--- config.mk ---
export PLATFORM = asap7
export DESIGN_NAME = hazard_scoreboard_flat
export DESIGN_NICKNAME = d
export VERILOG_FILES = /design/src/rtl/hazard_scoreboard_if.sv /design/src/rtl/hazard_scoreboard.sv /design/src/flat_wrapper.sv
export SDC_FILE = /design/constraint.sdc
export NUM_CORES = 1
export LEC_CHECK = 0
export BUFFER_PORTS_ARGS = -buffer_cell BUFx4_ASAP7_75t_R
export CELL_PAD_IN_SITES_DETAIL_PLACEMENT = 1
export CELL_PAD_IN_SITES_GLOBAL_PLACEMENT = 1
export CORE_UTILIZATION = 44
export CORNER = WC
export CTS_CLUSTER_SIZE = 16
export DETAILED_ROUTE_END_ITERATION = 16
export HOLD_SLACK_MARGIN = 6.0
export MAX_ROUTING_LAYER = M5
export PLACE_DENSITY = 0.86
export SYNTH_ARGS = -nofsm -noshare
export SYNTH_HDL_FRONTEND = slang
export SYNTH_SLANG_ARGS = --single-unit
--- constraint.sdc ---
# times in ps, capacitances in fF
create_clock -name clk -period 670 [get_ports clk]
set_input_delay 33.5 -clock clk [delete_from_list [all_inputs] [get_ports clk]]
set_output_delay 33.5 -clock clk [all_outputs]
set_load 10 [all_outputs]
--- src/rtl/hazard_scoreboard_if.sv ---
// Hazard scoreboard bus: groups the issue request, the ID/EX operand
// addresses, the forwarding-stage status and the scoreboard results.
//   master : pipeline control side (drives issue/operand/forwarding info)
//   slave  : the scoreboard (returns forward_sel, stall, pending_mask,
//            stall_count, hazard_err)
interface hazard_scoreboard_if #(
  parameter int NUM_SRC = 2,
  parameter int NUM_FWD = 2,
  parameter int REG_AW  = 5,
  parameter int MAX_LAT = 8
);
  localparam int LW       = $clog2(MAX_LAT + 1);
  localparam int SW       = $clog2(NUM_FWD + 1);
  localparam int NUM_REGS = 2 ** REG_AW;

  logic                      issue_valid;
  logic [REG_AW-1:0]         issue_rd;
  logic                      issue_we;
  logic [LW-1:0]             issue_lat;
  logic [NUM_SRC*REG_AW-1:0] id_rs;
  logic [NUM_SRC-1:0]        id_rs_used;
  logic [NUM_SRC*REG_AW-1:0] ex_rs;
  logic [NUM_FWD*REG_AW-1:0] fwd_rd;
  logic [NUM_FWD-1:0]        fwd_we;
  logic [NUM_FWD-1:0]        fwd_ready;
  logic                      flush;
  logic [NUM_SRC*SW-1:0]     forward_sel;
  logic                      stall;
  logic [NUM_REGS-1:0]       pending_mask;
  logic [31:0]               stall_count;
  logic                      hazard_err;

  modport master (
    output issue_valid, issue_rd, issue_we, issue_lat, id_rs, id_rs_used,
           ex_rs, fwd_rd, fwd_we, fwd_ready, flush,
    input  forward_sel, stall, pending_mask, stall_count, hazard_err
  );

  modport slave (
    input  issue_valid, issue_rd, issue_we, issue_lat, id_rs, id_rs_used,
           ex_rs, fwd_rd, fwd_we, fwd_ready, flush,
    output forward_sel, stall, pending_mask, stall_count, hazard_err
  );
endinterface

--- src/rtl/hazard_scoreboard.sv ---
// Register hazard scoreboard: tracks per-register result latency, raises
// RAW/WAW stalls for the ID instruction, selects forwarding sources for the
// EX operands and flags forwarding from a stage whose data is not ready.
//   clk   : clock, all state on rising edge
//   rst_n : asynchronous active-low reset
//   bus   : hazard_scoreboard_if.slave (issue, operands, forwarding, results)
module hazard_scoreboard #(
  parameter int NUM_SRC = 2,
  parameter int NUM_FWD = 2,
  parameter int REG_AW  = 5,
  parameter int MAX_LAT = 8
) (
  input logic                clk,
  input logic                rst_n,
  hazard_scoreboard_if.slave bus
);
  localparam int LW       = $clog2(MAX_LAT + 1);
  localparam int SW       = $clog2(NUM_FWD + 1);
  localparam int NUM_REGS = 2 ** REG_AW;
  localparam logic [LW-1:0] LAT_CAP = LW'(MAX_LAT);

  logic [LW-1:0]         cnt [NUM_REGS];
  logic                  last_valid;
  logic [REG_AW-1:0]     last_rd;
  logic                  raw_hit;
  logic                  waw_hit;
  logic                  stall_i;
  logic                  create;
  logic [LW-1:0]         load_val;
  logic [NUM_SRC*SW-1:0] fsel;
  logic                  fwd_bad;
  logic [NUM_REGS-1:0]   pmask;
  logic [31:0]           scount;
  logic                  err;

  // A counter of 1 means the result reaches a forwarding path next cycle,
  // so only counts of 2 or more block a reader.
  always_comb begin
    raw_hit = 1'b0;
    for (int unsigned i = 0; i < NUM_SRC; i++) begin
      if (bus.id_rs_used[i] && (bus.id_rs[i*REG_AW +: REG_AW] != '0) &&
          (cnt[bus.id_rs[i*REG_AW +: REG_AW]] > LW'(1)))
        raw_hit = 1'b1;
    end
  end

  always_comb begin
    waw_hit  = bus.issue_we && (bus.issue_rd != '0) &&
               (cnt[bus.issue_rd] > bus.issue_lat);
    // Gating with rst_n keeps stall low during reset independent of state.
    stall_i  = rst_n && bus.issue_valid && (raw_hit || waw_hit);
    create   = bus.issue_valid && !stall_i && !bus.flush && bus.issue_we &&
               (bus.issue_rd != '0) && (bus.issue_lat != '0);
    load_val = (bus.issue_lat > LAT_CAP) ? LAT_CAP : bus.issue_lat;
  end

  // Lowest stage index wins: a slot is filled only while still empty.
  always_comb begin
    fsel    = '0;
    fwd_bad = 1'b0;
    for (int unsigned i = 0; i < NUM_SRC; i++) begin
      for (int unsigned j = 0; j < NUM_FWD; j++) begin
        if ((fsel[i*SW +: SW] == '0) && bus.fwd_we[j] &&
            (bus.ex_rs[i*REG_AW +: REG_AW] != '0) &&
            (bus.fwd_rd[j*REG_AW +: REG_AW] == bus.ex_rs[i*REG_AW +: REG_AW])) begin
          fsel[i*SW +: SW] = SW'(j + 1);
          if (!bus.fwd_ready[j])
            fwd_bad = 1'b1;
        end
      end
    end
  end

  always_comb begin
    pmask = '0;
    for (int unsigned r = 0; r < NUM_REGS; r++)
      pmask[r] = (cnt[r] != '0);
  end

  // Flush kill of the just-issued entry takes priority over the decrement;
  // a fresh load is not decremented in its load cycle.
  always_ff @(posedge clk or negedge rst_n) begin
    if (!rst_n) begin
      for (int unsigned r = 0; r < NUM_REGS; r++)
        cnt[r] <= '0;
    end else begin
      for (int unsigned r = 0; r < NUM_REGS; r++) begin
        if (r == 0)
          cnt[r] <= '0;
        else if (bus.flush && last_valid && (last_rd == REG_AW'(r)))
          cnt[r] <= '0;
        else if (create && (bus.issue_rd == REG_AW'(r)))
          cnt[r] <= load_val;
        else if (cnt[r] != '0)
          cnt[r] <= cnt[r] - 1'b1;
      end
    end
  end

  always_ff @(posedge clk or negedge rst_n) begin
    if (!rst_n) begin
      last_valid <= 1'b0;
      last_rd    <= '0;
    end else begin
      last_valid <= create;
      if (create)
        last_rd <= bus.issue_rd;
    end
  end

  always_ff @(posedge clk or negedge rst_n) begin
    if (!rst_n) begin
      scount <= '0;
      err    <= 1'b0;
    end else begin
      if (stall_i && (scount != '1))
        scount <= scount + 32'd1;
      if (fwd_bad)
        err <= 1'b1;
    end
  end

  assign bus.forward_sel  = fsel;
  assign bus.stall        = stall_i;
  assign bus.pending_mask = pmask;
  assign bus.stall_count  = scount;
  assign bus.hazard_err   = err;
endmodule

--- src/flat_wrapper.sv ---
// flat-port wrapper written by rule: the top's interface ports become plain ports
module hazard_scoreboard_flat 
#(
  parameter int NUM_SRC = 2,
  parameter int NUM_FWD = 2,
  parameter int REG_AW  = 5,
  parameter int MAX_LAT = 8
)
  (clk, rst_n, bus_issue_valid, bus_issue_rd, bus_issue_we, bus_issue_lat, bus_id_rs, bus_id_rs_used, bus_ex_rs, bus_fwd_rd, bus_fwd_we, bus_fwd_ready, bus_flush, bus_forward_sel, bus_stall, bus_pending_mask, bus_stall_count, bus_hazard_err);
  hazard_scoreboard_if #(.NUM_SRC(NUM_SRC), .NUM_FWD(NUM_FWD), .REG_AW(REG_AW), .MAX_LAT(MAX_LAT)) bus_i ();
  input logic clk;
  input logic rst_n;
  input wire logic [$bits(bus_i.issue_valid)-1:0] bus_issue_valid;
  input wire logic [$bits(bus_i.issue_rd)-1:0] bus_issue_rd;
  input wire logic [$bits(bus_i.issue_we)-1:0] bus_issue_we;
  input wire logic [$bits(bus_i.issue_lat)-1:0] bus_issue_lat;
  input wire logic [$bits(bus_i.id_rs)-1:0] bus_id_rs;
  input wire logic [$bits(bus_i.id_rs_used)-1:0] bus_id_rs_used;
  input wire logic [$bits(bus_i.ex_rs)-1:0] bus_ex_rs;
  input wire logic [$bits(bus_i.fwd_rd)-1:0] bus_fwd_rd;
  input wire logic [$bits(bus_i.fwd_we)-1:0] bus_fwd_we;
  input wire logic [$bits(bus_i.fwd_ready)-1:0] bus_fwd_ready;
  input wire logic [$bits(bus_i.flush)-1:0] bus_flush;
  output wire logic [$bits(bus_i.forward_sel)-1:0] bus_forward_sel;
  output wire logic [$bits(bus_i.stall)-1:0] bus_stall;
  output wire logic [$bits(bus_i.pending_mask)-1:0] bus_pending_mask;
  output wire logic [$bits(bus_i.stall_count)-1:0] bus_stall_count;
  output wire logic [$bits(bus_i.hazard_err)-1:0] bus_hazard_err;
  assign bus_i.issue_valid = bus_issue_valid;
  assign bus_i.issue_rd = bus_issue_rd;
  assign bus_i.issue_we = bus_issue_we;
  assign bus_i.issue_lat = bus_issue_lat;
  assign bus_i.id_rs = bus_id_rs;
  assign bus_i.id_rs_used = bus_id_rs_used;
  assign bus_i.ex_rs = bus_ex_rs;
  assign bus_i.fwd_rd = bus_fwd_rd;
  assign bus_i.fwd_we = bus_fwd_we;
  assign bus_i.fwd_ready = bus_fwd_ready;
  assign bus_i.flush = bus_flush;
  assign bus_forward_sel = bus_i.forward_sel;
  assign bus_stall = bus_i.stall;
  assign bus_pending_mask = bus_i.pending_mask;
  assign bus_stall_count = bus_i.stall_count;
  assign bus_hazard_err = bus_i.hazard_err;
  hazard_scoreboard #(.NUM_SRC(NUM_SRC), .NUM_FWD(NUM_FWD), .REG_AW(REG_AW), .MAX_LAT(MAX_LAT)) u_core (.clk(clk), .rst_n(rst_n), .bus(bus_i));
endmodule
---- Word level (Yosys, flattened, before mapping) ----
Index checks and enable logic that the tools add are counted.
storage, ports and cells
  word-level logic and storage cells ...... 421
  input bits .............................. 50
  register bits after elaboration ......... 163
cells by class
  muxes and demuxes ....................... 117
  $add $sub $neg .......................... 32
  reductions and logical operators ........ 160
  equal/unequal tests ..................... 67
  order comparisons ....................... 7
  bitwise logic cells ..................... 3
operators by type and width
  cell                                                number
  two-way mux 4 bit                                   100
  == test 5 bit, second input constant                32
  nonzero test 4 bit                                  32
  subtractor 4 x 1 -> 4 bit, second input constant    31
  nonzero test 3 bit                                  31
  logical AND 1 bit                                   87
  == test 5 x 4 -> 1 bit, second input constant       16
  binary-select mux 4 bit (select 5 bit)              3
  == test 5 x 3 -> 1 bit, second input constant       8
  adder 32 x 1 -> 32 bit, second input constant       1
  inequality test 32 bit, second input constant       1
  nonzero test 5 bit                                  5
  == test 5 x 2 -> 1 bit, second input constant       4
  == test 5 bit                                       4
  >= comparator 6 bit, second input constant          3
  inverter 5 -> 6 bit                                 3
  two-way mux 1 bit                                   12
  == test 5 x 1 -> 1 bit, second input constant       2
  > comparator 4 x 1 -> 1 bit, second input constant  2
  > comparator 4 bit                                  1
  > comparator 4 bit, second input constant           1
  zero test 2 bit                                     2
  two-way mux 2 bit                                   2
  zero test 1 bit                                     2
  logical OR 1 bit                                    1

---- Longest topological paths before layout ----
Gate-level depths: netlist of run 1.
  depth in word-level cells ............... 19
  gate-level depth with buffers ........... 16
  depth with buffers taken out ............ 11

---- Worst setup path before layout of run 1 ----
No wires, ideal clock.
  kind .................................... register -> register
  from .................................... register u_core.cnt[22] (netlist name)
  to ...................................... register u_core.cnt[13] (netlist name)
  data arrival time ....................... 735.9 ps
  setup slack ............................. -99.2 ps
  cell stages (with the launch flop) ...... 14
  buffers on the path ..................... 3
  path through ............................ DFFASRHQNx1 AND3x1 AOI211x1 OR4x1 OA211x2 OR4x1 AO33x2 AO21x1 BUFx2 OR4x1 BUFx3 NOR2x1 OA211x2 BUFx2
between the ends
  longest elaborated chain between the ends .. 18
RTL lines
  what                                                   line                     text
  start: declaration                                     hazard_scoreboard.sv:22  logic [LW-1:0] cnt [NUM_REGS];
  start signal: indexed assignment                       hazard_scoreboard.sv:93  cnt[r] <= load_val;
  start signal: indexed assignment                       hazard_scoreboard.sv:95  cnt[r] <= cnt[r] - 1'b1;
  binary-select mux 4 bit (select 5 bit)                 hazard_scoreboard.sv:42  (cnt[bus.id_rs[i*REG_AW +: REG_AW]] > LW'(1)))
  two-way mux 4 bit (not written as such) (2 in series)  hazard_scoreboard.sv:42
  > comparator 4 x 1 -> 1 bit                            hazard_scoreboard.sv:42
  logical AND 1 bit                                      hazard_scoreboard.sv:41  if (bus.id_rs_used[i] && (bus.id_rs[i*REG_AW +: REG_AW] != '0) &&
  two-way mux 1 bit (2 in series)                        hazard_scoreboard.sv:41
  logical OR 1 bit *                                     hazard_scoreboard.sv:51  stall_i = rst_n && bus.issue_valid && (raw_hit || waw_hit);
  logical AND 1 bit *                                    hazard_scoreboard.sv:51
  zero test 1 bit *                                      hazard_scoreboard.sv:52  create = bus.issue_valid && !stall_i && !bus.flush && bus.issue_we &&
  logical AND 1 bit * (4 in series)                      hazard_scoreboard.sv:52
  logical AND 1 bit *                                    hazard_scoreboard.sv:53  (bus.issue_rd != '0) && (bus.issue_lat != '0);
  logical AND 1 bit *                                    hazard_scoreboard.sv:92  else if (create && (bus.issue_rd == REG_AW'(r)))
  two-way mux 4 bit                                      hazard_scoreboard.sv:92
  two-way mux 4 bit                                      hazard_scoreboard.sv:90  else if (bus.flush && last_valid && (last_rd == REG_AW'(r)))
Every way passes the cells marked *; elsewhere a longest branch is shown, timed or not. The select of a mux whose other input is x is not followed.
A chain may end at the register's enable or synchronous reset.

---- Worst setup path after layout of run 1 ----
  from .................................... register u_core.cnt[27] (netlist name)
  to ...................................... register u_core.cnt[111] (netlist name)
The elaborated chain is that of the path after synthesis.

==> results.ini, run 1 <==
[run_status]
status = complete, but fails checks
violations = setup timing

[setup_path]
worst_setup_path_end_kind = flop
path_max_fanout = 8
crit_type = flop to flop
start_kind = flop
cp_data_arrival_time_ps = 863
required_ps = 769

[route]
viasPerCell = 7.831
num_vias = 17667
wl_m3_um = 3110
wl_per_cell_um = 2.742
wl_m4_um = 841
wirelength_um = 6186
wl_m2_um = 2121
ant_nets = 0
first_pass_iters = 5
drtIter0Drc = 476
drc_errors = 0

[finish]
n_fill_cell = 3215
synthToLayoutAreaGrowth_pct = 26.53
n_antenna_cell = 0
mostFrequentLayoutCells = BUFx2 (268), DFFASRHQNx1 (163), TIEHIx1 (163)
drive_gt1_share_pct = 46.43
layout_commonest_cell = BUFx2
fin_nets = 2139

[min_path]
hold_path_class = input pin to asynchronous set/reset pin

[floorplan]
ios = 120
initial_utilization_pct = 44.47
die_area_um2 = 526.9
fp.coreArea_um2 = 434.5
die_y_um = 22.96
rows = 77
die_w_um = 22.96

[clock_network]
clock_latency_ps = 142
clk_pin_slew_worst_paths_ps = 26
clockRootBuffer = BUFx4
clk_path_buf_depth = 2
cts_buffers = 17
clkSinkCount = 163
cts_tree = built
htreeDepth = 4

[synth]
ys_types = 40
ys_seq_area_share_pct = 31.98
syn-cell-area_um2 = 193.2
synth_cells = 1532
synth-seq-cells = 163
avgSynthCellArea_um2 = 0.1261
ys_warn_count = 1

[grt]
grt_usage_pct = 18.06
grt_pass1_vias = 16035
grt_pass1_wl_um = 9137
grt.overflow.total = 0
grt_max_degree = 86

[timing]
setup_violations = 163
rsz0062_at_grt = yes
timing.final.crit_period_ps = 763.7
layout_setup_ws_ps = -93.68
max_freq_mhz = 1309
hold_violations = 0
fin_skew_ps = 15.10
slew_headroom_pct = 5.768
min_period_over_period_pct = 114.0
worst_pin_slew_ps = 301.5
maxSlewViolCount = 0

[pwr]
vdd_ir_drop_max_mv = 3.610
p_per_area_nw_per_um2 = 5764
total_power_mw = 1.409
power.leakage_nw = 2936

[place]
post-place-ws_ps = -77.45
dpl.hpwl_um = 4680
port_buffers = 118
gp_congestion = 0.7796

[job]
drv_cap = 0

where the power goes:
| part | total [mW] | internal [mW] | switching (mW) |
|---|---|---|---|
| combinational | 0.873 | 0.437 | 0.433 |
| clock | 0.206 | 0.109 | 0.0971 |
| sequential | 0.330 | 0.275 | 0.0543 |
| total | 1.41 | 0.821 | 0.585 |
cell type report:
class                   instances  area (um^2)  area share, %
clock buffers                  21        4.126          1.688
clock inverters                11        1.545         0.6322
multi-input cells            1106        115.6          47.30
well taps                     154        4.491          1.837
tie cells                     164        7.173          2.934
inverters                     143        6.386          2.612
flip-flops and latches        163        61.79          25.27
repair buffers                494        43.33          17.72
registers in the layout (all words and copies together) (netlist names):
register                count
u_core.bus.stall_count     32
u_core.last_valid           1
u_core.cnt                124
u_core.bus.hazard_err       1
u_core.last_rd              5
worst max-delay path, cell delays in order (launching register included):
cell and delay [ps]:
DFFASRHQNx1 104, BUFx3 42, NOR2x1 17, AO21x1 42, AO221x1 50, OR4x1 53, OA31x2 51, AO32x1 51
OA211x2 68, BUFx6f 41, OR4x1 81, BUFx6f 43, OR3x1 46, AOI22x1 24
timing repair:
item / 4_1_cts / 5_1_grt
setup buffers: 15 / 9
endpoints found under the hold margin: 173 / 4
hold buffers: 11 / 4
cloned: 5 / 1
pin swaps: 33 / 20
setup endpoints to repair: 158 / 159
resized for setup: 29 / 15
path summary, 6_finish.rpt:
path	slack (ps)	endpoint	cells past startpoint	start
worst max register to register	-94	u_core.cnt[111]$_DFFE_PN0P_	13	u_core.cnt[27]$_DFFE_PN0P_
worst max-delay path	-94	u_core.cnt[111]$_DFFE_PN0P_	13	u_core.cnt[27]$_DFFE_PN0P_
max in group asynchronous	423	u_core.cnt[115]$_DFFE_PN0P_	6	rst_n
worst min register to register	91	u_core.last_rd[4]$_DFFE_PN0P_	1	u_core.last_rd[4]$_DFFE_PN0P_
min in group clk	23	u_core.bus.hazard_err$_DFFE_PN0P_	6	bus_fwd_ready[1]
worst min-delay path	14	u_core.cnt[40]$_DFFE_PN0P_	5	rst_n
metal layers:
| layer | vias up | share of wire (%) | global-route usage, % |
|---|---|---|---|
| M1 | 6291 | - | - |
| M2 | 9825 | 34 | 31.60 |
| M3 | 1422 | 50 | 28.97 |
| M4 | 129 | 14 | 4.403 |
| M5 | 0 | 1.8 | 2.443 |
| M6 | 0 | 0 | - |
| M7 | - | 0 | - |
synth_stat cells:
cell,n,area [um^2]
AND2x2,79,6.911
AND3x1,125,10.94
AND3x2,1,0.1021
AND4x1,32,3.266
AND5x1,14,1.633
AO211x2,2,0.4666
AO21x1,77,6.736
AO221x1,8,1.166
AO31x2,1,0.2333
AO32x1,2,0.2333
AO33x2,1,0.1458
AOI211x1,12,2.100
AOI21x1,31,3.616
AOI221x1,4,0.8165
AOI22x1,3,0.4374
BUFx12f,4,1.050
BUFx2,79,5.759
BUFx3,25,2.187
BUFx6f,10,1.458
DFFASRHQNx1,163,61.79
INVx1,139,6.080
INVx2,4,0.2333
MAJx2,4,0.5249
NAND2x1,119,10.41
NAND3x1,11,1.764
NOR2x1,116,10.15
NOR3x1,4,0.6415
OA211x2,118,13.76
OA21x2,125,12.76
OA22x2,1,0.1458
OA31x2,1,0.2187
OA33x2,1,0.1458
OAI21x1,24,2.799
OR2x2,31,2.712
OR3x1,46,4.024
OR4x1,24,2.449
OR5x1,23,2.683
TIEHIx1,1,0.04374
TIELOx1,1,0.04374
XNOR2x2,66,10.59
through the flow:
| stage | utilization [%] | std cells | hold slack (ps) | setup TNS (ps) | instance area [um^2] |
|---|---|---|---|---|---|
| 5_1_grt | 56.27 | 2256 | 8.460 | -11872 | 244.5 |
| 6_report | 56.27 | 2256 | 14.30 | -10528 | 244.5 |
| 2_1_floorplan | - | 1694 | 5.252 | -3907 | 201.7 |
| 3_3_place_gp | 53.92 | 2179 | 43.57 | -6574 | 234.3 |
| 3_5_place_dp | 53.92 | 2179 | 42.93 | -7412 | 234.3 |
| 4_1_cts | 55.92 | 2242 | 6.158 | -7257 | 243.0 |
kinds of logic (layout without fill, tap and decap cells):
kind of cell,count (synthesis),in the layout,share of synthesized area (%)
simple gates,625,625,29.85
compound gates,411,411,23.69
buf+inv,261,669,8.678
flops,163,163,31.98
xor+xnor,66,66,5.478
fa+ha+maj,4,4,0.2717
other cells,2,164,0.04528
Note: power is estimated with default switching activity, not from simulation.
==> inputs of run 2 (changes only) <==
- CORE_UTILIZATION: 44 -> 51
- GPL_ROUTABILITY_DRIVEN: default -> 0
- PLACE_DENSITY: 0.86 -> 0.93
- clock period: 670 -> 990 ps (I/O delays scaled with it)
==> results.ini, run 2 (synthesized netlist as in run 1, its figures left out) <==
[run_status]
status = finished clean

[route]
viasPerCell = 8.354  ; +6.7%
drc_errors = 0  ; unchanged
num_vias = 15881  ; -10%
wl_m3_um = 2764  ; -11%
ant_nets = 0  ; unchanged
wl_m2_um = 1844  ; -13%
first_pass_iters = 4  ; -1
wl_m4_um = 820  ; -2.5%
wl_per_cell_um = 2.908  ; +6.1%
drtIter0Drc = 395  ; -17%
wirelength_um = 5528  ; -11%

[grt]
grt_pass1_vias = 14414  ; -10%
grt_usage_pct = 18.70  ; +0.63 points
grt_pass1_wl_um = 8190  ; -10%
grt_max_degree = 72  ; -16%
grt.overflow.total = 0  ; unchanged

[setup_path]
start_kind = flop
r2r-start = u_core.cnt[27]$_DFFE_PN0P_
crit_buf_inv = 1  ; -2
cp_slowest_cell = DFFASRHQNx1
worst_setup_path_end_kind = flop
rrSetupSlack_ps = 132  ; +226 ps
cp_data_arrival_time_ps = 958  ; +95 ps
path_max_fanout = 13  ; +5
crit_type = flop to flop
r2r_end = u_core.cnt[14]$_DFFE_PN0P_
slowest_delay_ps = 132  ; +28 ps
path_cells = NAND2x1, OA211x2, OR4x1, OA211x2, OR4x1, AO33x2, AO21x1, BUFx2, OR4x1, NOR2x1, OA211x2
required_ps = 1090  ; +321 ps
reg2reg_depth = 11  ; -2
critPathTopFamily = simple AND/OR/NAND/NOR gates

[finish]
final_cells = 1901  ; -16%
mostFrequentLayoutCells = DFFASRHQNx1 (163), TIEHIx1 (163), INVx1 (138)
fin_nets = 1796  ; -16%
stdcell_area_um2 = 214.5  ; -12%
synthToLayoutAreaGrowth_pct = 11.01
top_register = u_core.cnt
drive_gt1_share_pct = 35.19  ; -11 points
final_util_pct = 57.72  ; +1.4 points
n_antenna_cell = 0  ; unchanged
largest_register_ffs = 124  ; unchanged

[timing]
max_freq_mhz = 1165  ; -11%
fin_skew_ps = 10.78  ; -4.325 ps
worst_pin_slew_ps = 242.1  ; -59.45 ps
min_period_over_period_pct = 86.68  ; -27 points
timing.final.crit_period_ps = 858.1  ; +94.45 ps
slew_headroom_pct = 24.35  ; +19 points
setup_violations = 0  ; -100%
rsz0062_at_grt = no
hold_violations = 0  ; unchanged
tns_ps = 0  ; +10528 ps
maxSlewViolCount = 0  ; unchanged

[pwr]
combPwrFrac_pct = 55.2  ; -6.8 points
p_per_area_nw_per_um2 = 4120  ; -29%
p_int_uw = 503.3  ; -39%
switching_share_pct = 42.78  ; +1.3 points
pwr-share-clk_pct = 15.4  ; +0.8 points
sequentialPowerShare_pct = 29.3  ; +5.9 points
power.leakage_nw = 2334  ; -21%
vdd_ir_drop_max_mv = 1.266  ; -65%
p_sw_uw = 378.1  ; -35%

[min_path]
min_from = bus_issue_lat[3]
hold_path_class = input pin to flop
holdPathEnd = u_core.cnt[103]$_DFFE_PN0P_
min_path_cells = 3

[floorplan]
ios = 120  ; unchanged
initial_utilization_pct = 51.99  ; +7.5 points
die_y_um = 21.46  ; -6.5%
die_area_um2 = 460.7  ; -13%
fp.coreArea_um2 = 371.6  ; -14%
die_w_um = 21.46  ; -6.5%
rows = 71  ; -7.8%

[place]
dpl.hpwl_um = 4204  ; -10%
place_inst = 1860  ; -15%
port_buffers = 118  ; unchanged
placed_area_um2 = 208.3  ; -11%

[job]
drv_cap = 0  ; unchanged

[clock_network]
clkSinkCount = 163  ; unchanged
cts_hold_buffers = 9  ; -2
cts_setup_buffers = 0  ; -15
clockRootBuffer = BUFx4
cts_resized = 0  ; -100%
clk_pin_slew_worst_paths_ps = 28  ; about the same
cts_buffers = 17  ; unchanged
cts_tree = built
clk_path_buf_depth = 2  ; unchanged
htreeDepth = 4  ; unchanged
clock_latency_ps = 135  ; -7 ps

[run 2: changes by cell type in the layout (fill, tap and decap cells not counted), moves of 5 or more]
cell / previous run / this run
BUFx2: 268 / 24
BUFx3: 69 / 2
BUFx6f: 37 / 4
NOR2x1: 111 / 116
NOR2x2: 5 / 0
[run 2: metal layers]
metal  vias to the layer above  global-route usage, %  share of wire, %
M3                        1299                  29.97                50
M1                        5605                      -                 -
M7                           -                      -                 0
M5                           0                  2.091               1.8
M6                           0                      -                 0
M4                         155                  5.060                15
M2                        8822                  32.74                33
[run 2: how the worst max path moves through the flow]
| stage | startpoint | endpoint | slack (ps) | cells past startpoint |
|---|---|---|---|---|
| 6_report | u_core.cnt[27]$_DFFE_PN0P_ | u_core.cnt[14]$_DFFE_PN0P_ | 132 | 11 |
| 5_1_grt | u_core.cnt[22]$_DFFE_PN0P_ | u_core.cnt[14]$_DFFE_PN0P_ | 123 | 11 |
| 4_1_cts | u_core.cnt[27]$_DFFE_PN0P_ | u_core.cnt[14]$_DFFE_PN0P_ | 147 | 11 |
| 3_5_place_dp | bus_issue_rd[1] | u_core.cnt[65]$_DFFE_PN0P_ | 143 | 13 |
| 3_3_place_gp | bus_issue_rd[1] | u_core.cnt[42]$_DFFE_PN0P_ | 155 | 13 |
| 2_1_floorplan | u_core.cnt[22]$_DFFE_PN0P_ | u_core.cnt[13]$_DFFE_PN0P_ | 221 | 13 |
[run 2: metrics by stage]
step	power [mW]	hold slack [ps]	worst slack [ps]
3_3_place_gp	0.7329	63.78	154.6
2_1_floorplan	0.6576	21.25	220.8
3_5_place_dp	0.7417	64.11	142.9
4_1_cts	0.8790	7.221	147.5
6_report	0.8837	13.30	131.9
5_1_grt	0.9072	7.696	122.8
[run 2: power by group through the flow]
stage	clock network, mW	registers [mW]	logic [mW]
6_report	0.136	0.259	0.488
5_1_grt	0.142	0.262	0.503
4_1_cts	0.137	0.257	0.485
3_5_place_dp	0	0.259	0.482
3_3_place_gp	0	0.258	0.475
2_1_floorplan	0	0.234	0.423
[run 2: cell type report]
cell class	instances	area, um^2
inverter	143	6.328
clock inverter	13	1.823
sequential	163	61.79
clock buffer	19	3.747
tie	164	7.173
multi-input combinational	1106	114.6
timing repair buffer	151	14.92
fill	2745	157.1
tap	142	4.141
[run 2: worst reg2reg max path: stages, from the launching register on]
cell	delay [ps]
DFFASRHQNx1	132
NAND2x1	35
OA211x2	55
OR4x1	58
OA211x2	56
OR4x1	59
AO33x2	74
AO21x1	58
BUFx2	66
OR4x1	128
NOR2x1	53
OA211x2	53
==> inputs of run 3 (changes only) <==
- PLACE_DENSITY: 0.93 -> default
- PLACE_DENSITY_LB_ADDON: default -> 0.08
==> results.ini, run 3 (synthesized netlist as in run 1, its figures left out) <==
[run_status]
status = finished clean

[setup_path]
start_kind = flop
slowest_delay_ps = 123  ; -9 ps
crit_buf_inv = 1  ; unchanged
path_max_fanout = 14  ; +1
rrSetupSlack_ps = 120  ; -12 ps
reg2reg_depth = 11  ; unchanged
worst_setup_path_end_kind = flop
r2r-start = u_core.cnt[22]$_DFFE_PN0P_
r2r_end = u_core.cnt[74]$_DFFE_PN0P_
critPathTopFamily = compound AO/OA/AOI/OAI gates
cp_data_arrival_time_ps = 997  ; +39 ps
cp_slowest_cell = DFFASRHQNx1
required_ps = 1117  ; +27 ps
crit_type = flop to flop
path_cells = AND3x1, AOI211x1, OR4x1, OA211x2, OR4x1, AO33x2, AO21x1, BUFx3, OR5x1, OA211x2, OA21x2

[timing]
max_freq_mhz = 1149  ; -1.4%
tns_ps = 0  ; unchanged
min_period_over_period_pct = 87.89  ; +1.2 points
slew_headroom_pct = 31.74  ; +7.4 points
setup_violations = 0  ; unchanged
hold_violations = 0  ; unchanged
layout_setup_ws_ps = 119.8  ; -12.03 ps
fin_skew_ps = 17.08  ; +6.304 ps
worst_pin_slew_ps = 218.4  ; -23.67 ps
timing.final.crit_period_ps = 870.2  ; +12.03 ps
whs_ps = 14.28  ; +0.9820 ps
maxSlewViolCount = 0  ; unchanged
rsz0062_at_grt = no

[floorplan]
rows = 71  ; unchanged
fp.coreArea_um2 = 371.6  ; unchanged
initial_utilization_pct = 51.99  ; unchanged
die_area_um2 = 460.7  ; unchanged
die_y_um = 21.46  ; unchanged
die_w_um = 21.46  ; unchanged
ios = 120  ; unchanged

[grt]
grt_max_degree = 63  ; -13%
grt_pass1_wl_um = 8221  ; +0.38%
grt.overflow.total = 0  ; unchanged
grt_usage_pct = 18.87  ; +0.17 points
grt_pass1_vias = 14175  ; -1.7%

[route]
num_vias = 15812  ; -0.43%
drtIter0Drc = 392  ; -0.76%
ant_nets = 0  ; unchanged
viasPerCell = 8.287  ; -0.80%
first_pass_iters = 4  ; unchanged
wl_per_cell_um = 2.890  ; -0.60%
drc_errors = 0  ; unchanged
wirelength_um = 5515  ; -0.24%

[min_path]
min_from = bus_fwd_ready[1]
min_path_cells = 5  ; +2
holdPathEnd = u_core.bus.hazard_err$_DFFE_PN0P_
hold_path_class = input pin to flop

[clock_network]
cts_buffers = 17  ; unchanged
clockRootBuffer = BUFx4
clk_path_buf_depth = 2  ; unchanged
clkSinkCount = 163  ; unchanged
htreeDepth = 4  ; unchanged
clk_pin_slew_worst_paths_ps = 28  ; about the same
cts_tree = built
clock_latency_ps = 142  ; +7 ps

[finish]
largest_register_ffs = 124  ; unchanged
top_register = u_core.cnt
synthToLayoutAreaGrowth_pct = 11.26
mostFrequentLayoutCells = DFFASRHQNx1 (163), TIEHIx1 (163), INVx1 (137)
n_antenna_cell = 0  ; unchanged
drive_gt1_share_pct = 35.50  ; +0.31 points
stdcell_area_um2 = 215.0  ; +0.22%
fin_nets = 1803  ; +0.39%

[pwr]
power.leakage_nw = 2339  ; +0.22%
p_per_area_nw_per_um2 = 4082  ; -0.93%
vdd_ir_drop_max_mv = 1.756  ; +39%

[job]
drv_cap = 0  ; unchanged

[place]
placed_area_um2 = 208.6  ; +0.15%
port_buffers = 118  ; unchanged
dpl.hpwl_um = 4160  ; -1.0%
post-place-ws_ps = 122.2  ; -20.65 ps

run 3: cell types whose count changed in the layout (fill, tap and decap cells not counted), moves of 2 or more:
| cell | before | now |
|---|---|---|
| BUFx2 | 24 | 30 |
| BUFx8 | 1 | 4 |
| INVx5 | 1 | 4 |
| INVx6 | 4 | 1 |
| BUFx3 | 2 | 4 |
| INVx4 | 2 | 4 |
| INVx8 | 2 | 0 |
run 3: timing repair:
| item | in CTS | in global routing |
|---|---|---|
| hold buffers | 9 | 3 |
| setup buffers | 0 | 0 |
| endpoints found under the hold margin | 69 | 12 |
run 3: metrics by stage:
step	instances	power, mW	utilization, %
5_1_grt	1908	0.9042	57.84
3_3_place_gp	1864	0.7353	56.13
6_report	1908	0.8775	57.84
3_5_place_dp	1864	0.7405	56.13
4_1_cts	1905	0.8750	57.79
2_1_floorplan	1694	0.6576	-
run 3: worst min-delay path, delay by kind of cell:
| family | cells | cell delay, ps |
|---|---|---|
| AND/OR/NAND/NOR | 1 | 42 |
| AO/OA/AOI/OAI | 1 | 22 |
| buffers and inverters | 3 | 65 |
run 3: layout make-up:
type	instances	area, um^2
Clock buffer	20	3.791
Timing Repair Buffer	158	15.54
Multi-Input combinational cell	1106	114.6
Fill cell	2816	156.7
Clock inverter	12	1.618
Sequential cell	163	61.79
Tap cell	142	4.141
Tie cell	164	7.173
Inverter	143	6.342
run 3: where the power goes:
| group | total (mW) | switching, mW | internal, mW |
|---|---|---|---|
| Combinational | 0.487 | 0.237 | 0.248 |
| Sequential | 0.257 | 0.0704 | 0.186 |
| Clock | 0.134 | 0.0654 | 0.0680 |
run 3: how the worst max path moves through the flow:
stage / to / cells past startpoint / start
floorplan: u_core.cnt[13]$_DFFE_PN0P_ / 13 / u_core.cnt[22]$_DFFE_PN0P_
global placement: u_core.cnt[78]$_DFFE_PN0P_ / 13 / bus_issue_rd[1]
detailed placement: u_core.cnt[78]$_DFFE_PN0P_ / 13 / bus_issue_rd[1]
CTS: u_core.cnt[74]$_DFFE_PN0P_ / 11 / u_core.cnt[22]$_DFFE_PN0P_
global route: u_core.cnt[42]$_DFFE_PN0P_ / 11 / u_core.cnt[22]$_DFFE_PN0P_
finish: u_core.cnt[74]$_DFFE_PN0P_ / 11 / u_core.cnt[22]$_DFFE_PN0P_
run 3: routing by layer:
metal | GRT usage [%] | vias up | wire, um | share of wire (%)
M1 | - | 5619 | - | -
M2 | 34.66 | 8893 | 2043 | 37
M3 | 29.01 | 1156 | 2697 | 49
M4 | 4.043 | 144 | 638 | 12
M5 | 3.053 | 0 | 136 | 2.5
M6 | - | 0 | 0 | 0
M7 | - | - | 0 | 0
